File: src/rtl/tick_scheduler.sv
// -----------------------------------------------------------------------------
// tick_scheduler
//
// Replay controller that walks the price ROM and hands one sample to the TLU
// every programmable tick period. A start/stop FSM (IDLE, WAIT_TICK, FETCH,
// ISSUE) replaces a free-running enable counter. Samples are fetched with the
// ROM's one-cycle read latency in mind. The controller holds a sample while
// the TLU deasserts ready, stops after a programmed sample count, and flags
// any tick it had to drop.
//
// Ports
//   clk           sole clock, rising edge
//   rst           synchronous, active-high reset
//   start         begin a replay (only looked at in IDLE)
//   stop          abort a replay (any state, beats everything but rst)
//   tick_period   cycles per sample, latched on start, clamped to >= 3
//   num_samples   samples to replay, latched on start
//   rom_addr      registered ROM address
//   rom_dout      ROM read data (registered ROM, 1-cycle latency)
//   tlu_ready     TLU can accept a sample this cycle
//   tlu_enable    sample-issue strobe to the TLU
//   tlu_data      registered sample presented to the TLU
//   busy          high in every state except IDLE
//   done          one-cycle pulse after the final sample is accepted
//   overrun       sticky flag: a tick arrived while a sample was in flight
//   sample_count  samples accepted in the current run
// -----------------------------------------------------------------------------
module tick_scheduler #(
  parameter int DATA_WIDTH   = 8,
  parameter int ADDR_WIDTH   = 16,
  parameter int PERIOD_WIDTH = 16
) (
  input  logic                    clk,
  input  logic                    rst,
  input  logic                    start,
  input  logic                    stop,
  input  logic [PERIOD_WIDTH-1:0] tick_period,
  input  logic [ADDR_WIDTH-1:0]   num_samples,
  output logic [ADDR_WIDTH-1:0]   rom_addr,
  input  logic [DATA_WIDTH-1:0]   rom_dout,
  input  logic                    tlu_ready,
  output logic                    tlu_enable,
  output logic [DATA_WIDTH-1:0]   tlu_data,
  output logic                    busy,
  output logic                    done,
  output logic                    overrun,
  output logic [ADDR_WIDTH-1:0]   sample_count
);

  typedef enum logic [1:0] {
    IDLE      = 2'd0,
    WAIT_TICK = 2'd1,
    FETCH     = 2'd2,
    ISSUE     = 2'd3
  } state_t;

  state_t                  state_reg, state_next;
  logic [PERIOD_WIDTH-1:0] period_reg, period_next;
  logic [ADDR_WIDTH-1:0]   limit_reg, limit_next;
  logic [PERIOD_WIDTH-1:0] tick_cnt_reg, tick_cnt_next;
  logic [ADDR_WIDTH-1:0]   rom_addr_reg, rom_addr_next;
  logic [DATA_WIDTH-1:0]   tlu_data_reg, tlu_data_next;
  logic [ADDR_WIDTH-1:0]   sample_count_reg, sample_count_next;
  logic                    overrun_reg, overrun_next;
  logic                    done_reg, done_next;

  logic                    tick;
  logic [ADDR_WIDTH-1:0]   count_plus_one;

  // period_reg is never below 3 once a run is active, so P-1 cannot underflow
  // while the tick is qualified by a non-IDLE state.
  assign tick           = (state_reg != IDLE) &&
                          (tick_cnt_reg == period_reg - PERIOD_WIDTH'(1));
  assign count_plus_one = sample_count_reg + ADDR_WIDTH'(1);

  assign tlu_enable   = (state_reg == ISSUE) && tlu_ready && !stop;
  assign busy         = (state_reg != IDLE);
  assign done         = done_reg;
  assign overrun      = overrun_reg;
  assign rom_addr     = rom_addr_reg;
  assign tlu_data     = tlu_data_reg;
  assign sample_count = sample_count_reg;

  always_comb begin
    state_next        = state_reg;
    period_next       = period_reg;
    limit_next        = limit_reg;
    tick_cnt_next     = tick_cnt_reg;
    rom_addr_next     = rom_addr_reg;
    tlu_data_next     = tlu_data_reg;
    sample_count_next = sample_count_reg;
    overrun_next      = overrun_reg;
    done_next         = 1'b0;

    // The tick counter free-runs through every active state so that ticks
    // stay on a fixed grid even when a sample is stalled by the TLU.
    if (state_reg != IDLE) begin
      tick_cnt_next = tick ? '0 : tick_cnt_reg + PERIOD_WIDTH'(1);
    end

    if (stop) begin
      // Abort: overrun and sample_count are left alone for inspection.
      state_next    = IDLE;
      tick_cnt_next = '0;
    end else begin
      case (state_reg)
        IDLE: begin
          if (start) begin
            limit_next        = num_samples;
            period_next       = (tick_period < PERIOD_WIDTH'(3)) ?
                                PERIOD_WIDTH'(3) : tick_period;
            rom_addr_next     = '0;
            sample_count_next = '0;
            overrun_next      = 1'b0;
            tick_cnt_next     = '0;
            if (num_samples == '0) begin
              done_next = 1'b1;
            end else begin
              state_next = WAIT_TICK;
            end
          end
        end

        WAIT_TICK: begin
          if (tick) begin
            state_next = FETCH;
          end
        end

        FETCH: begin
          // rom_addr has been stable long enough that rom_dout is valid here.
          tlu_data_next = rom_dout;
          state_next    = ISSUE;
          if (tick) begin
            overrun_next = 1'b1;
          end
        end

        ISSUE: begin
          if (tick) begin
            overrun_next = 1'b1;
          end
          if (tlu_ready) begin
            rom_addr_next     = rom_addr_reg + ADDR_WIDTH'(1);
            sample_count_next = count_plus_one;
            if (count_plus_one == limit_reg) begin
              state_next = IDLE;
              done_next  = 1'b1;
            end else begin
              state_next = WAIT_TICK;
            end
          end
        end

        default: begin
          state_next = IDLE;
        end
      endcase
    end
  end

  always_ff @(posedge clk) begin
    if (rst) begin
      state_reg        <= IDLE;
      period_reg       <= '0;
      limit_reg        <= '0;
      tick_cnt_reg     <= '0;
      rom_addr_reg     <= '0;
      tlu_data_reg     <= '0;
      sample_count_reg <= '0;
      overrun_reg      <= 1'b0;
      done_reg         <= 1'b0;
    end else begin
      state_reg        <= state_next;
      period_reg       <= period_next;
      limit_reg        <= limit_next;
      tick_cnt_reg     <= tick_cnt_next;
      rom_addr_reg     <= rom_addr_next;
      tlu_data_reg     <= tlu_data_next;
      sample_count_reg <= sample_count_next;
      overrun_reg      <= overrun_next;
      done_reg         <= done_next;
    end
  end

endmodule

File: config.mk
export PLATFORM = ihp-sg13g2
export DESIGN_NAME = tick_scheduler
export DESIGN_NICKNAME = d
export VERILOG_FILES = /design/src/rtl/tick_scheduler.sv
export SDC_FILE = /design/constraint.sdc
export NUM_CORES = 1
export LEC_CHECK = 0
export BUFFER_PORTS_ARGS = -buffer_cell sg13g2_buf_4
export CAP_MARGIN = 10
export CORE_MARGIN = 25
export CORE_UTILIZATION = 58
export CTS_CLUSTER_SIZE = 6
export DETAILED_ROUTE_END_ITERATION = 10
export PLACE_DENSITY = 0.83
export RECOVER_POWER = 25
export REMOVE_ABC_BUFFERS = 1
export SLEW_MARGIN = 25
export SYNTH_ARGS = -nofsm -noshare
export SYNTH_HDL_FRONTEND = slang
export SYNTH_SLANG_ARGS = --single-unit
File: constraint.sdc
create_clock -name clk -period 1.85 [get_ports clk]
set_input_delay 0.4625 -clock clk [delete_from_list [all_inputs] [get_ports clk]]
set_output_delay 0.4625 -clock clk [all_outputs]
set_load 0.05 [all_outputs]
# After elaboration in Yosys (flattened, before gate mapping)

Cells that the tools add are included.

Latch bits: 0
Memory bits (writable): 0
Output and inout port bits: 44
Memories kept: 0
Memory bits (read-only): 0
Flip-flop bits (word level): 92

Bitwise operators: 1
Add/sub/neg operators: 4
Reduce and logical (&&, ||, !) cells: 16
Div/mod/pow operators: 0
Multiplexer cells: 24
Multipliers: 0
Equality and inequality tests: 10
Shifts and indexed selects: 0
$lt $le $gt $ge: 1

Operators by type and width:

| kind                    | number |
|---|---|
| $mux W16                | 8 |
| $pmux W16 S2            | 2 |
| $add A16 B1 Y16 const B | 3 |
| $eq A16 B16 Y1          | 2 |
| $logic_not A16 Y1       | 1 |
| $lt A16 B2 Y1 const B   | 1 |
| $sub A16 B1 Y16 const B | 1 |
| $reduce_and A4 Y1       | 3 |
| $mux W2                 | 4 |
| $ne A2 B2 Y1 const B    | 4 |
| $pmux W2 S4             | 1 |
| $mux W1                 | 7 |
| $reduce_bool A2 Y1      | 3 |
| $eq A2 B2 Y1 const B    | 2 |
| $pmux W1 S2             | 2 |
| $reduce_or A2 Y1        | 2 |
| $logic_and A1 B1 Y1     | 3 |
| $reduce_and A3 Y1       | 1 |
| $eq A2 B1 Y1 const B    | 1 |
| $logic_not A2 Y1        | 1 |
| $ne A2 B1 Y1 const B    | 1 |
| $reduce_and A2 Y1       | 1 |
| $logic_not A1 Y1        | 1 |
| $not A1 Y1              | 1 |

# Depth between registers and ports, before layout

Gate-level depths: netlist of the first run.

Depth after elaboration: 7
Gate-level depth with buffers: 11
Depth with buffers taken out: 8

# Worst setup path before layout of the first run

Ideal clock, no wire load.

Kind: reg-to-reg
From: reg sample_count_reg[2], in the netlist sample_count[2]
To: reg state_reg[0]
Setup time: 0.123 ns
Data arrival time: 1.671 ns
Buffers on the path: 3
Path slack: 0.056 ns
Cell stages (with the launch flop): 12
Path through: dfrbpq_1 -> buf_2 -> nand3_1 -> buf_1 -> nor4_2 -> and2_1 -> buf_1 -> xnor2_1 -> or3_1 -> nor4_2 -> a21o_1 -> a21oi_1

Longest elaborated chain between the ends: 5

Ends and longest elaborated chain:

| element                | line | text |
|---|---|---|
| from (decl)            | 63   | `logic [ADDR_WIDTH-1:0] sample_count_reg, sample_count_next;` |
| from (signal assigned) | 180  | `sample_count_reg <= sample_count_next;` |
| $add A16 B1 Y16        | 74   | `assign count_plus_one = sample_count_reg + ADDR_WIDTH'(1);` |
| $eq A16 B16 Y1         | 146  | `if (count_plus_one == limit_reg) begin` |
| $mux W1                | 146  |  |
| $mux W2                | 143  | `if (tlu_ready) begin` |
| $pmux W2 S4            | 106  | `case (state_reg)` |
| to (signal assigned)   | 174  | `state_reg <= state_next;` |
| to (decl)              | 57   | `state_t state_reg, state_next;` |

Every way passes these cells. The select of a mux whose other input is x is not followed.
A chain may end at the register's enable or synchronous reset.

# Worst setup path in the final report of the first run

From: reg period_reg[3]
To: reg tick_cnt_reg[4]

Longest elaborated chain between the ends: 7

Ends and longest elaborated chain:

| element                | line | text |
|---|---|---|
| from (decl)            | 58   | `logic [PERIOD_WIDTH-1:0] period_reg, period_next;` |
| from (signal assigned) | 175  | `period_reg <= period_next;` |
| $sub A16 B1 Y16 *      | 73   | `(tick_cnt_reg == period_reg - PERIOD_WIDTH'(1));` |
| $eq A16 B16 Y1 *       | 73   |  |
| $logic_and A1 B1 Y1 *  | 72   | `assign tick = (state_reg != IDLE) &&` |
| $mux W16 *             | 98   | `tick_cnt_next = tick ? '0 : tick_cnt_reg + PERIOD_WIDTH'(1);` |
| $mux W16 *             | 97   | `if (state_reg != IDLE) begin` |
| $mux W16               | 108  | `if (start) begin` |
| $mux W16 *             | 106  |  |
| to (signal assigned)   | 177  | `tick_cnt_reg <= tick_cnt_next;` |
| to (decl)              | 60   | `logic [PERIOD_WIDTH-1:0] tick_cnt_reg, tick_cnt_next;` |

Mark *: on every way between the ends. The rest lies on a longest branch, timed or not.

==> results of run 1 <==
[cells by family after synthesis]
family	Yosys count
and+or+nand+nor	371
AOI/OAI and AO/OA	116
DFF	92
buffers and inverters	79
xor gates and xnor gates	41
muxes	5
other	1
[per-layer routing]
layer   vias up  share of wire, %  GRT usage, %
Metal5        -             0.064             0
Metal4        2               4.6        0.0400
Metal1     2816                 -             -
Metal2     2471                58          25.4
Metal3      197                38          11.8
[critical path, delay by kind of cell (launching register included)]
kind	cells	cell delay, ps
and+or+nand+nor	7	990
buffers and inverters	4	420
DFF	1	190
AOI/OAI and AO/OA	1	100
[cell usage in the layout (no fill, tap or decap), types with 5 or more instances in the layout]
master and instances:
o21ai_1 33, nand3b_1 9, nor2_1 61, nor4_1 18, tiehi 92, inv_1 24, xnor2_1 18, xor2_1 23
nand2_1 134, dfrbpq_1 90, a21oi_1 65, a22oi_1 11, buf_4 68, buf_2 6, nand4_1 32, nor3_1 27
nand2b_1 5, and2_1 10, nand3_1 30, a221oi_1 5, buf_1 84, buf_8 16, or2_1 7, nor2b_1 14
[per-stage QoR]
step	TNS [ps]	power (mW)	std cells
floorplan	-482	2.93	737
global placement	0	3.05	884
detailed placement	-23.3	3.06	884
CTS	0	4.22	905
global route	-50.6	4.36	915
finish	0	4.22	915
[power groups by stage]
| stage | Combinational, mW | Clock (mW) | Sequential (mW) |
|---|---|---|---|
| finish | 0.302 | 1.17 | 2.75 |
| global route | 0.335 | 1.28 | 2.75 |
| CTS | 0.286 | 1.19 | 2.75 |
| detailed placement | 0.284 | 0 | 2.78 |
| global placement | 0.272 | 0 | 2.78 |
| floorplan | 0.159 | 0 | 2.77 |
[what timing repair did]
item,4_1_cts,5_1_grt
endpoints found under the setup margin,3,16
pin swaps,0,6
setup buffers,0,10
endpoints found under the hold margin,0,0
gates resized for setup,1,9
[final cells by class]
class,instances,area [um^2]
clock inverter,4,21.8
timing repair buffer,157,1640
inverter,20,109
tie,92,668
clock buffer,17,392
sequential,92,4510
multi-input combinational,533,5070
fill,802,4620
[worst min path at each step]
stage,startpoint,endpoint,slack [ps],depth (start not counted)
floorplan,limit_reg[5],limit_reg[5],270,2
global placement,tlu_data[2],tlu_data[2],290,2
detailed placement,overrun,overrun,290,2
CTS,rom_dout[6],tlu_data[6],270,3
global route,rom_dout[6],tlu_data[6],250,3
finish,overrun,overrun,290,2
==> reports/metrics.csv, run 1 <==
stage,metric,value,unit
outcome,status,"finished, violations left",
outcome,violated checks,max-fanout violations,
synthesis,sequential area share after synthesis,43.9,%
timing,final setup vio count,0,
route,routed wl Metal4,1010,um
cells_and_area,share of cells above drive strength 1,11.4,%
setup_path,critical path's slowest cell,or4_1,
cells_and_area,ant diodes,0,
setup_path,crit path DAT,2020,ps
synthesis,XOR/XNOR share of the synthesized area,5.79,%
cells_and_area,final core area utilization,72.9,%
setup_path,CP Cell Sequence,or4_1 > buf_2 > nor3_2 > buf_2 > nand4_1 > nand4_1 > o21ai_1 > or3_2 > buf_1 > buf_1 > nand4_1 > nand3_1,
route,Metal3 WL post-DR,8230,um
timing,Max Clock Freq,554,MHz
synthesis,Synth Area per Inst,14.6,um^2
clock_network,Clock Tree Root,buf_4,
synthesis,most common cell in the netlist,nand2_1,
route,drt initial violations,415,
power,peak supply drop,5.35,mV
setup_path,delay of the slowest critical-path stage,280,ps
route,final WL,21900,um
synthesis,Netlist cell types,36,
clock_network,clock latency on the worst-skew pair,340,ps
setup_path,Worst Setup Path Type,flip-flop to flip-flop,
clock_network,H-tree Lvls,4,
place,post-placement setup slack,-23.3,ps
place,DP HPWL,17900,um
job,max_cap viols,0,
clock_network,cts bufs inserted,17,
timing,Slew HR,85.9,%
global_routing,GR Util All Layers,8.92,%
synthesis,cell taking the most area after synthesis,dfrbpq_1,
clock_network,hold buffer count at CTS,0,
timing,"Slew Viols, Final",0,
floorplanning,I/O pins,89,
global_routing,grt total ovfl,0,
cells_and_area,fin nets,958,
synthesis,Simple-Gate Fraction of Synth Area,31.9,%
power,combinational share of power,7.2,%
floorplanning,n_taps,0,
setup_path,Worst EP required,2070,ps
global_routing,vias in the first global route,5225,
setup_path,CP Capture Type,flip-flop,
setup_path,Worst Setup SP,period_reg[3],
synthesis,main combinational cell family by area after synthesis,simple AND/OR/NAND/NOR gates,
setup_path,worst setup path end,tick_cnt_reg[4],
global_routing,largest net degree at the start of global routing,17,
global_routing,initial antenna violation count,0,
setup_path,worst-path fanout max,6,
synthesis,Yosys warning count,1,
setup_path,critical path launch point type,flip-flop,
timing,"Hold Vio Cnt, Final",0,
clock_network,Sink Count,92,
synthesis,most frequent cells after synthesis,"134 x nand2_1, 92 x dfrbpq_1, 65 x a21oi_1",
synthesis,post-synthesis register bit count,92,
place,Placed Area,0.0121,mm^2
floorplanning,DIE AREA,0.0335,mm^2
power,Seq pwr share,65.2,%
place,gpl congestion,0.501,
power,Pleak,353,nW
synthesis,largest cells by area after synthesis,"dfrbpq_1 44%, nand2_1 9.5%, a21oi_1 5.7%",
synthesis,Synth top area share,43.9,%
cells_and_area,P&R area growth vs syn,20.8,%
clock_network,Worst-path clk slew,40,ps
power,NetSw,699,uW
place,number of port buffers,88,
cells_and_area,fin area,0.0124,mm^2
route,drt drc,0,
power,clock power share,27.7,%
timing,setup ws final,45.2,ps
global_routing,first-pass GRT wire length,34600,um
setup_path,reg2reg start,period_reg[3],
timing,Tcrit/Tclk final,97.6,%
setup_path,flop2flop setup slack,50,ps
floorplanning,floorplan row count,34,
clock_network,TritonCTS clock tree,done,
synthesis,complex-gate fraction of the synthesized area,10.8,%
setup_path,r2r endpoint,tick_cnt_reg[4],
route,Wirelength per Cell,24.0,um
worst_hold_path,HP Class,flip-flop to flip-flop,
power,Int Power,3.52,mW
power,switch share,16.6,%
timing,max-fanout violation count,1,
timing,Hold Slack,294,ps
route,Routed Antenna Nets,0,
setup_path,Worst R2R Path Depth,12,
timing,Setup Skew,3.64,ps
synthesis,ys flop type,dfrbpq_1,
floorplanning,Die Span Y,183,um
floorplanning,die width,183,um
route,Metal2 wire length,12700,um
setup_path,Most common cell on crit path,nand4_1,
power,Pwr Density,340,mW/mm^2
synthesis,Post-Syn Instances,705,
timing,Final Critical Period,1800,ps
route,Avg Vias per Cell,6.00,
clock_network,clk buf depth,2,
synthesis,mux contribution to synthesized area,0.901,%
synthesis,"Cell Area, Synth",0.0103,mm^2
route,vias after detailed routing,5486,
timing,Least-Margin Pin Slew,353,ps
route,DRT Pass-1 Iters,5,
floorplanning,core area,0.0170,mm^2
floorplanning,Initial Util,60.3,%
No activity file was read; power rests on OpenSTA's default activity.
==> inputs of run 2 (changes only) <==
--- a/config.mk
+++ b/config.mk
@@ -8,10 +8,10 @@
 export BUFFER_PORTS_ARGS = -buffer_cell sg13g2_buf_4
 export CAP_MARGIN = 10
 export CORE_MARGIN = 25
-export CORE_UTILIZATION = 58
+export CORE_UTILIZATION = 28
 export CTS_CLUSTER_SIZE = 6
 export DETAILED_ROUTE_END_ITERATION = 10
-export PLACE_DENSITY = 0.83
+export PLACE_DENSITY = 0.46
 export RECOVER_POWER = 25
 export REMOVE_ABC_BUFFERS = 1
 export SLEW_MARGIN = 25
==> reports/metrics.csv, run 2 (synthesis gave the netlist of run 1 again) <==
stage,metric,value,unit,change
clock_network,Clock Tree Root,buf_8,,
power,PnR Total Power,5.01,mW,+19%
timing,Max Clock Freq,571,MHz,+3.0%
route,vias after detailed routing,5184,,-5.5%
clock_network,TritonCTS clock tree,done,,
route,Routed Antenna Nets,0,,unchanged
route,final WL,23600,um,+7.8%
worst_hold_path,HP Class,flip-flop to flip-flop,,
cells_and_area,final core area utilization,35.8,%,-37 points
global_routing,grt total ovfl,0,,unchanged
timing,RSZ-0062 raised after global routing,no,,
setup_path,critical path launch point type,flip-flop,,
global_routing,first-pass GRT wire length,36800,um,+6.4%
cells_and_area,register area,0.00451,mm^2,about the same
cells_and_area,Multi-input gate area,0.00508,mm^2,+0.21%
power,peak supply drop,16.0,mV,+200%
place,DP Cell Count,904,,+2.3%
floorplanning,DIE AREA,0.0583,mm^2,+74%
floorplanning,Initial Util,28.4,%,-32 points
outcome,violated checks,max-fanout violations,,
timing,"Slew Viols, Final",0,,unchanged
timing,max-fanout violation count,1,,unchanged
cells_and_area,"commonest non-fill, non-tap cell in the layout",nand2_1,,
cells_and_area,most frequent cells in the layout,"134 x nand2_1, 105 x buf_1, 92 x dfrbpq_1, 92 x tiehi, 65 x a21oi_1",,
power,Pleak,1500,nW,+330%
floorplanning,floorplan row count,50,,+47%
timing,Least-Margin Pin Slew,321,ps,-31.3 ps
route,DRT Pass-1 Iters,4,,-1
setup_path,flop2flop setup slack,100,ps,+50 ps
route,drt drc,0,,unchanged
floorplanning,Die Span Y,242,um,+32%
setup_path,worst-path fanout max,7,,+1
route,Avg Vias per Cell,5.56,,-7.3%
timing,Hold Slack,293,ps,-1.00 ps
cells_and_area,ant diodes,0,,unchanged
floorplanning,n_taps,0,,unchanged
global_routing,GR Util All Layers,5.56,%,-3.4 points
floorplanning,I/O pins,89,,unchanged
timing,Slew HR,87.2,%,+1.2 points
cells_and_area,share of cells above drive strength 1,10.8,%,-0.54 points
global_routing,initial antenna violation count,0,,unchanged
timing,Final Critical Period,1750,ps,-52.2 ps
timing,setup TNS,0,ps,unchanged
timing,Tcrit/Tclk final,94.7,%,-2.8 points
floorplanning,die width,242,um,+32%
outcome,status,"finished, violations left",,
setup_path,reg2reg start,period_reg[0],,
job,max_cap viols,0,,unchanged
power,Pwr Density,388,mW/mm^2,+14%
floorplanning,core area,0.0361,mm^2,+110%
setup_path,Worst Setup SP,period_reg[0],,
clock_network,Worst-path clk slew,30,ps,about the same
setup_path,CP Capture Type,flip-flop,,
global_routing,vias in the first global route,5425,,+3.8%
clock_network,clock latency on the worst-skew pair,310,ps,-30 ps
cells_and_area,# fillers,2379,,+200%
clock_network,hold buffer count at CTS,0,,unchanged
place,DP HPWL,19000,um,+6.6%
worst_hold_path,Hold Crit Start,tlu_data[0],,
clock_network,clk buf depth,2,,unchanged
timing,"Hold Vio Cnt, Final",0,,unchanged
cells_and_area,P&R area growth vs syn,25.7,%,
place,gpl congestion,0.505,,+0.62%
clock_network,cts bufs inserted,17,,unchanged
clock_network,Sink Count,92,,unchanged
cells_and_area,fin nets,976,,+1.9%
setup_path,Worst EP required,2030,ps,-40 ps
setup_path,Worst Setup Path Type,flip-flop to flip-flop,,
clock_network,H-tree Lvls,4,,unchanged
timing,final setup vio count,0,,unchanged
global_routing,largest net degree at the start of global routing,17,,unchanged
setup_path,crit path DAT,1940,ps,-80 ps
cells_and_area,Final Non-Filler Cells,933,,+2.0%
route,Wirelength per Cell,25.3,um,+5.7%
route,drt initial violations,218,,-47%
place,number of port buffers,88,,unchanged
timing,Setup Skew,14.6,ps,+10.9 ps
## run 2: stage by stage
step           setup WS [ps]  instance area [um^2]
2_1_floorplan           -128                 10400
3_3_place_gp            77.8                 12300
5_1_grt                 11.4                 12900
6_report                97.5                 12900
4_1_cts                 36.7                 13000
3_5_place_dp            40.7                 12300
## run 2: path summary, 6_finish.rpt
kind                                    end  cells past startpoint
worst max-delay path                overrun                     11
worst min-delay path            tlu_data[0]                      2
worst max register to register      overrun                     11
worst min register to register  tlu_data[0]                      2
## run 2: where the power goes
part,total [mW],internal (mW),switching (mW)
registers,2.75,2.73,0.0168
clock network,1.96,1.30,0.653
logic,0.306,0.134,0.172
## run 2: area by class of cell
cell class	count	area share, %
Clock buffer	17	5.80
Clock inverter	4	0.169
Multi-Input combinational cell	533	39.4
Sequential cell	92	34.9
Timing Repair Buffer	175	13.7
Tie cell	92	5.17
Inverter	20	0.857
## run 2: critical path: stages, from the launching register on
cell and delay, ps:
dfrbpq_1 180, or4_1 260, buf_1 110, nor3_2 120
xor2_1 130, a221oi_1 80, nand3b_1 160, or3_2 260
buf_8 110, buf_8 70, nand2b_1 70, a21oi_1 70
## run 2: routing by layer
layer   wire length [um]  GRT usage [%]
Metal2             13100           14.0
Metal3             10300           8.76
Metal4               241              0
Metal5                 0              0
## run 2: timing repair
action / 4_1_cts / 5_1_grt
resized for setup: 0 / 4
endpoints found under the setup margin: 0 / 18
setup buffers: 0 / 8
==> inputs of run 3 (changes only) <==
--- a/config.mk
+++ b/config.mk
@@ -5,6 +5,7 @@
 export SDC_FILE = /design/constraint.sdc
 export NUM_CORES = 1
 export LEC_CHECK = 0
+export ABC_AREA = 1
 export BUFFER_PORTS_ARGS = -buffer_cell sg13g2_buf_4
 export CAP_MARGIN = 10
 export CORE_MARGIN = 25
==> reports/metrics.csv, run 3 <==
stage,metric,value,unit,change
floorplanning,floorplan row count,48,,-4.0%
cells_and_area,"commonest non-fill, non-tap cell in the layout",buf_1,,
clock_network,Clock Tree Root,buf_8,,
power,Pleak,1310,nW,-12%
clock_network,clock latency on the worst-skew pair,300,ps,about the same
global_routing,first-pass GRT wire length,31500,um,-14%
floorplanning,n_taps,0,,unchanged
global_routing,grt total ovfl,0,,unchanged
clock_network,Sink Count,92,,unchanged
setup_path,delay of the slowest critical-path stage,210,ps,-50 ps
worst_hold_path,HP Class,flip-flop to flip-flop,,
global_routing,vias in the first global route,4987,,-8.1%
place,DP Cell Count,920,,+1.8%
timing,Setup Skew,5.08,ps,-9.48 ps
timing,"Slew Viols, Final",0,,unchanged
job,max_cap viols,0,,unchanged
cells_and_area,ant diodes,0,,unchanged
timing,Least-Margin Pin Slew,265,ps,-56.0 ps
place,gpl congestion,0.500,,-0.97%
cells_and_area,Multi-input gate area,0.00427,mm^2,-16%
timing,Tcrit/Tclk final,104,%,+9.4 points
floorplanning,Initial Util,28.4,%,-0.054 points
cells_and_area,most frequent cells in the layout,"139 x buf_1, 98 x nand2_1, 95 x inv_1, 92 x tiehi, 88 x dfrbpq_1",,
setup_path,worst-path fanout max,5,,-2
setup_path,critical path's slowest cell,nand4_1,,
outcome,status,"finished, violations left",,
cells_and_area,fin nets,1015,,+4.0%
route,DRT Pass-1 Iters,4,,unchanged
cells_and_area,fin area,0.0129,mm^2,+0.28%
setup_path,"CP delay by family, top",simple AND/OR/NAND/NOR gates,,
route,Metal2 wire length,11500,um,-12%
synthesis,Synth Area per Inst,14.2,um^2,-2.7%
synthesis,ys flop type,dfrbpq_1,,
setup_path,Worst Setup Path Type,flip-flop to flip-flop,,
route,Avg Vias per Cell,4.93,,-11%
outcome,violated checks,"max-fanout violations, negative setup slack",,
timing,"Hold Vio Cnt, Final",0,,unchanged
synthesis,cell taking the most area after synthesis,dfrbpq_1,,
timing,RSZ-0062 raised after global routing,yes,,
cells_and_area,share of cells above drive strength 1,17.7,%,+6.9 points
power,peak supply drop,8.47,mV,-47%
place,DP HPWL,16400,um,-14%
setup_path,CP Capture Type,flip-flop,,
route,drt drc,0,,unchanged
route,drt initial violations,151,,-31%
route,Metal3 WL post-DR,8550,um,-17%
route,final WL,20300,um,-14%
clock_network,TritonCTS clock tree,done,,
synthesis,Synth top area share,48.0,%,+4.1 points
synthesis,Post-Syn Instances,663,,-6.0%
cells_and_area,Final Non-Filler Cells,972,,+4.2%
synthesis,"Cell Area, Synth",0.00940,mm^2,-8.5%
setup_path,critical path launch point type,flip-flop,,
clock_network,cts bufs inserted,17,,unchanged
setup_path,Worst EP required,2020,ps,about the same
floorplanning,DIE AREA,0.0544,mm^2,-6.8%
setup_path,CP Cell Sequence,nor2_2 > nand4_1 > nor3_2 > nand4_1 > buf_1 > nor2_2 > nand3_1 > buf_4 > nand2_1 > nand2_1 > xnor2_1 > nor2b_2 > a21oi_2 > buf_8 > nand3_1 > a21oi_1,,
clock_network,Worst-path clk slew,30,ps,about the same
cells_and_area,# fillers,2174,,-8.6%
timing,setup ws final,-77.4,ps,-175 ps
cells_and_area,register area,0.00451,mm^2,+0.16%
global_routing,GR Util All Layers,5.02,%,-0.54 points
power,Pwr Density,399,mW/mm^2,+2.7%
floorplanning,core area,0.0331,mm^2,-8.3%
setup_path,crit path DAT,2090,ps,+150 ps
global_routing,initial antenna violation count,0,,unchanged
timing,max-fanout violation count,1,,unchanged
floorplanning,die width,233,um,-3.5%
clock_network,H-tree Lvls,4,,unchanged
synthesis,post-synthesis register bit count,92,,unchanged
synthesis,most frequent cells after synthesis,"114 x nand2_1, 92 x dfrbpq_1, 92 x inv_1",,
timing,Slew HR,89.4,%,+2.2 points
synthesis,most common cell in the netlist,nand2_1,,
timing,Max Clock Freq,519,MHz,-9.1%
route,vias after detailed routing,4790,,-7.6%
synthesis,Netlist cell types,29,,-19%
cells_and_area,P&R area growth vs syn,37.8,%,
timing,final setup vio count,19,,+19
floorplanning,I/O pins,89,,unchanged
place,Placed Area,0.0119,mm^2,-3.2%
floorplanning,Die Span Y,233,um,-3.5%
synthesis,Yosys warning count,1,,unchanged
timing,Final Critical Period,1930,ps,+175 ps
synthesis,largest cells by area after synthesis,"dfrbpq_1 48%, nand2_1 8.8%, a21oi_1 6.8%",,
clock_network,clk buf depth,2,,unchanged
route,routed wl Metal4,201,um,-17%
route,Routed Antenna Nets,0,,unchanged
setup_path,worst path bufs/invs,3,,unchanged
route,Wirelength per Cell,20.9,um,-18%
place,number of port buffers,88,,unchanged
global_routing,largest net degree at the start of global routing,17,,unchanged
synthesis,sequential area share after synthesis,48.0,%,+4.1 points
cells_and_area,final core area utilization,39.1,%,+3.4 points
## run 3: cell types whose count changed after synthesis, sizes merged, moves of 9 or more
cell    previous run  this run
buf               59        28
inv               20        93
nand2            135       122
nand3b             9         0
nand4             32         9
nor4              22         7
o21ai             33        43
xnor2             18        34
xor2              23         3
## run 3: final cells by class
class | instances | share of cell area, %
Clock inverter | 4 | 0.168
Clock buffer | 17 | 5.79
Sequential cell | 92 | 34.9
Inverter | 93 | 3.94
Tie cell | 92 | 5.16
Multi-Input combinational cell | 449 | 33.0
Timing Repair Buffer | 225 | 17.1
## run 3: kinds of logic after synthesis
logic type / synth area share [%]
simple gates: 25.8
flops: 48.0
xor+xnor: 5.72
other cells: 0.0772
compound gates: 12.3
buf+inv: 8.15
## run 3: timing repair
item	in CTS	in global routing
hold buffers	0	0
resized for setup	7	50
endpoints found under the setup margin	18	27
pin swaps	8	28
setup buffers	17	22
endpoints found under the hold margin	0	0
## run 3: tightest hold or removal path, cell delays in order (launching register included)
cell      delay [ps]
dfrbpq_1         180
inv_1             30
a21oi_1           50
## run 3: metal layers
layer / GRT usage [%] / part of all wire, % / up-vias
Metal5: 0 / 0 / -
Metal4: 0 / 0.99 / 0
Metal3: 7.92 / 42 / 47
Metal2: 12.7 / 57 / 2012
Metal1: - / - / 2731
## run 3: power by group
| group | internal [mW] | switching, mW | total (mW) |
|---|---|---|---|
| clock | 1.30 | 0.620 | 1.92 |
| sequential | 2.77 | 0.0219 | 2.79 |
| combinational | 0.191 | 0.259 | 0.450 |
| total | 4.26 | 0.901 | 5.16 |
## run 3: final timing paths
kind | slack (ps) | end | startpoint | cells past startpoint
min | 290 | tlu_data[1] | tlu_data[1] | 2
max reg2reg | -80 | tick_cnt_reg[14] | period_reg[0] | 16
min reg2reg | 290 | tlu_data[1] | tlu_data[1] | 2
max | -80 | tick_cnt_reg[14] | period_reg[0] | 16
## run 3: through the flow
step	power, mW	hold slack, ps	setup TNS [ps]	setup slack, ps
after floorplan	3.05	277	-43040	-1640
after global placement	3.23	279	-215	-100
after detailed placement	3.23	285	-612	-138
after CTS	5.20	293	-12.2	-12.2
after global routing	5.35	305	-4840	-232
final	5.16	288	-879	-77.4
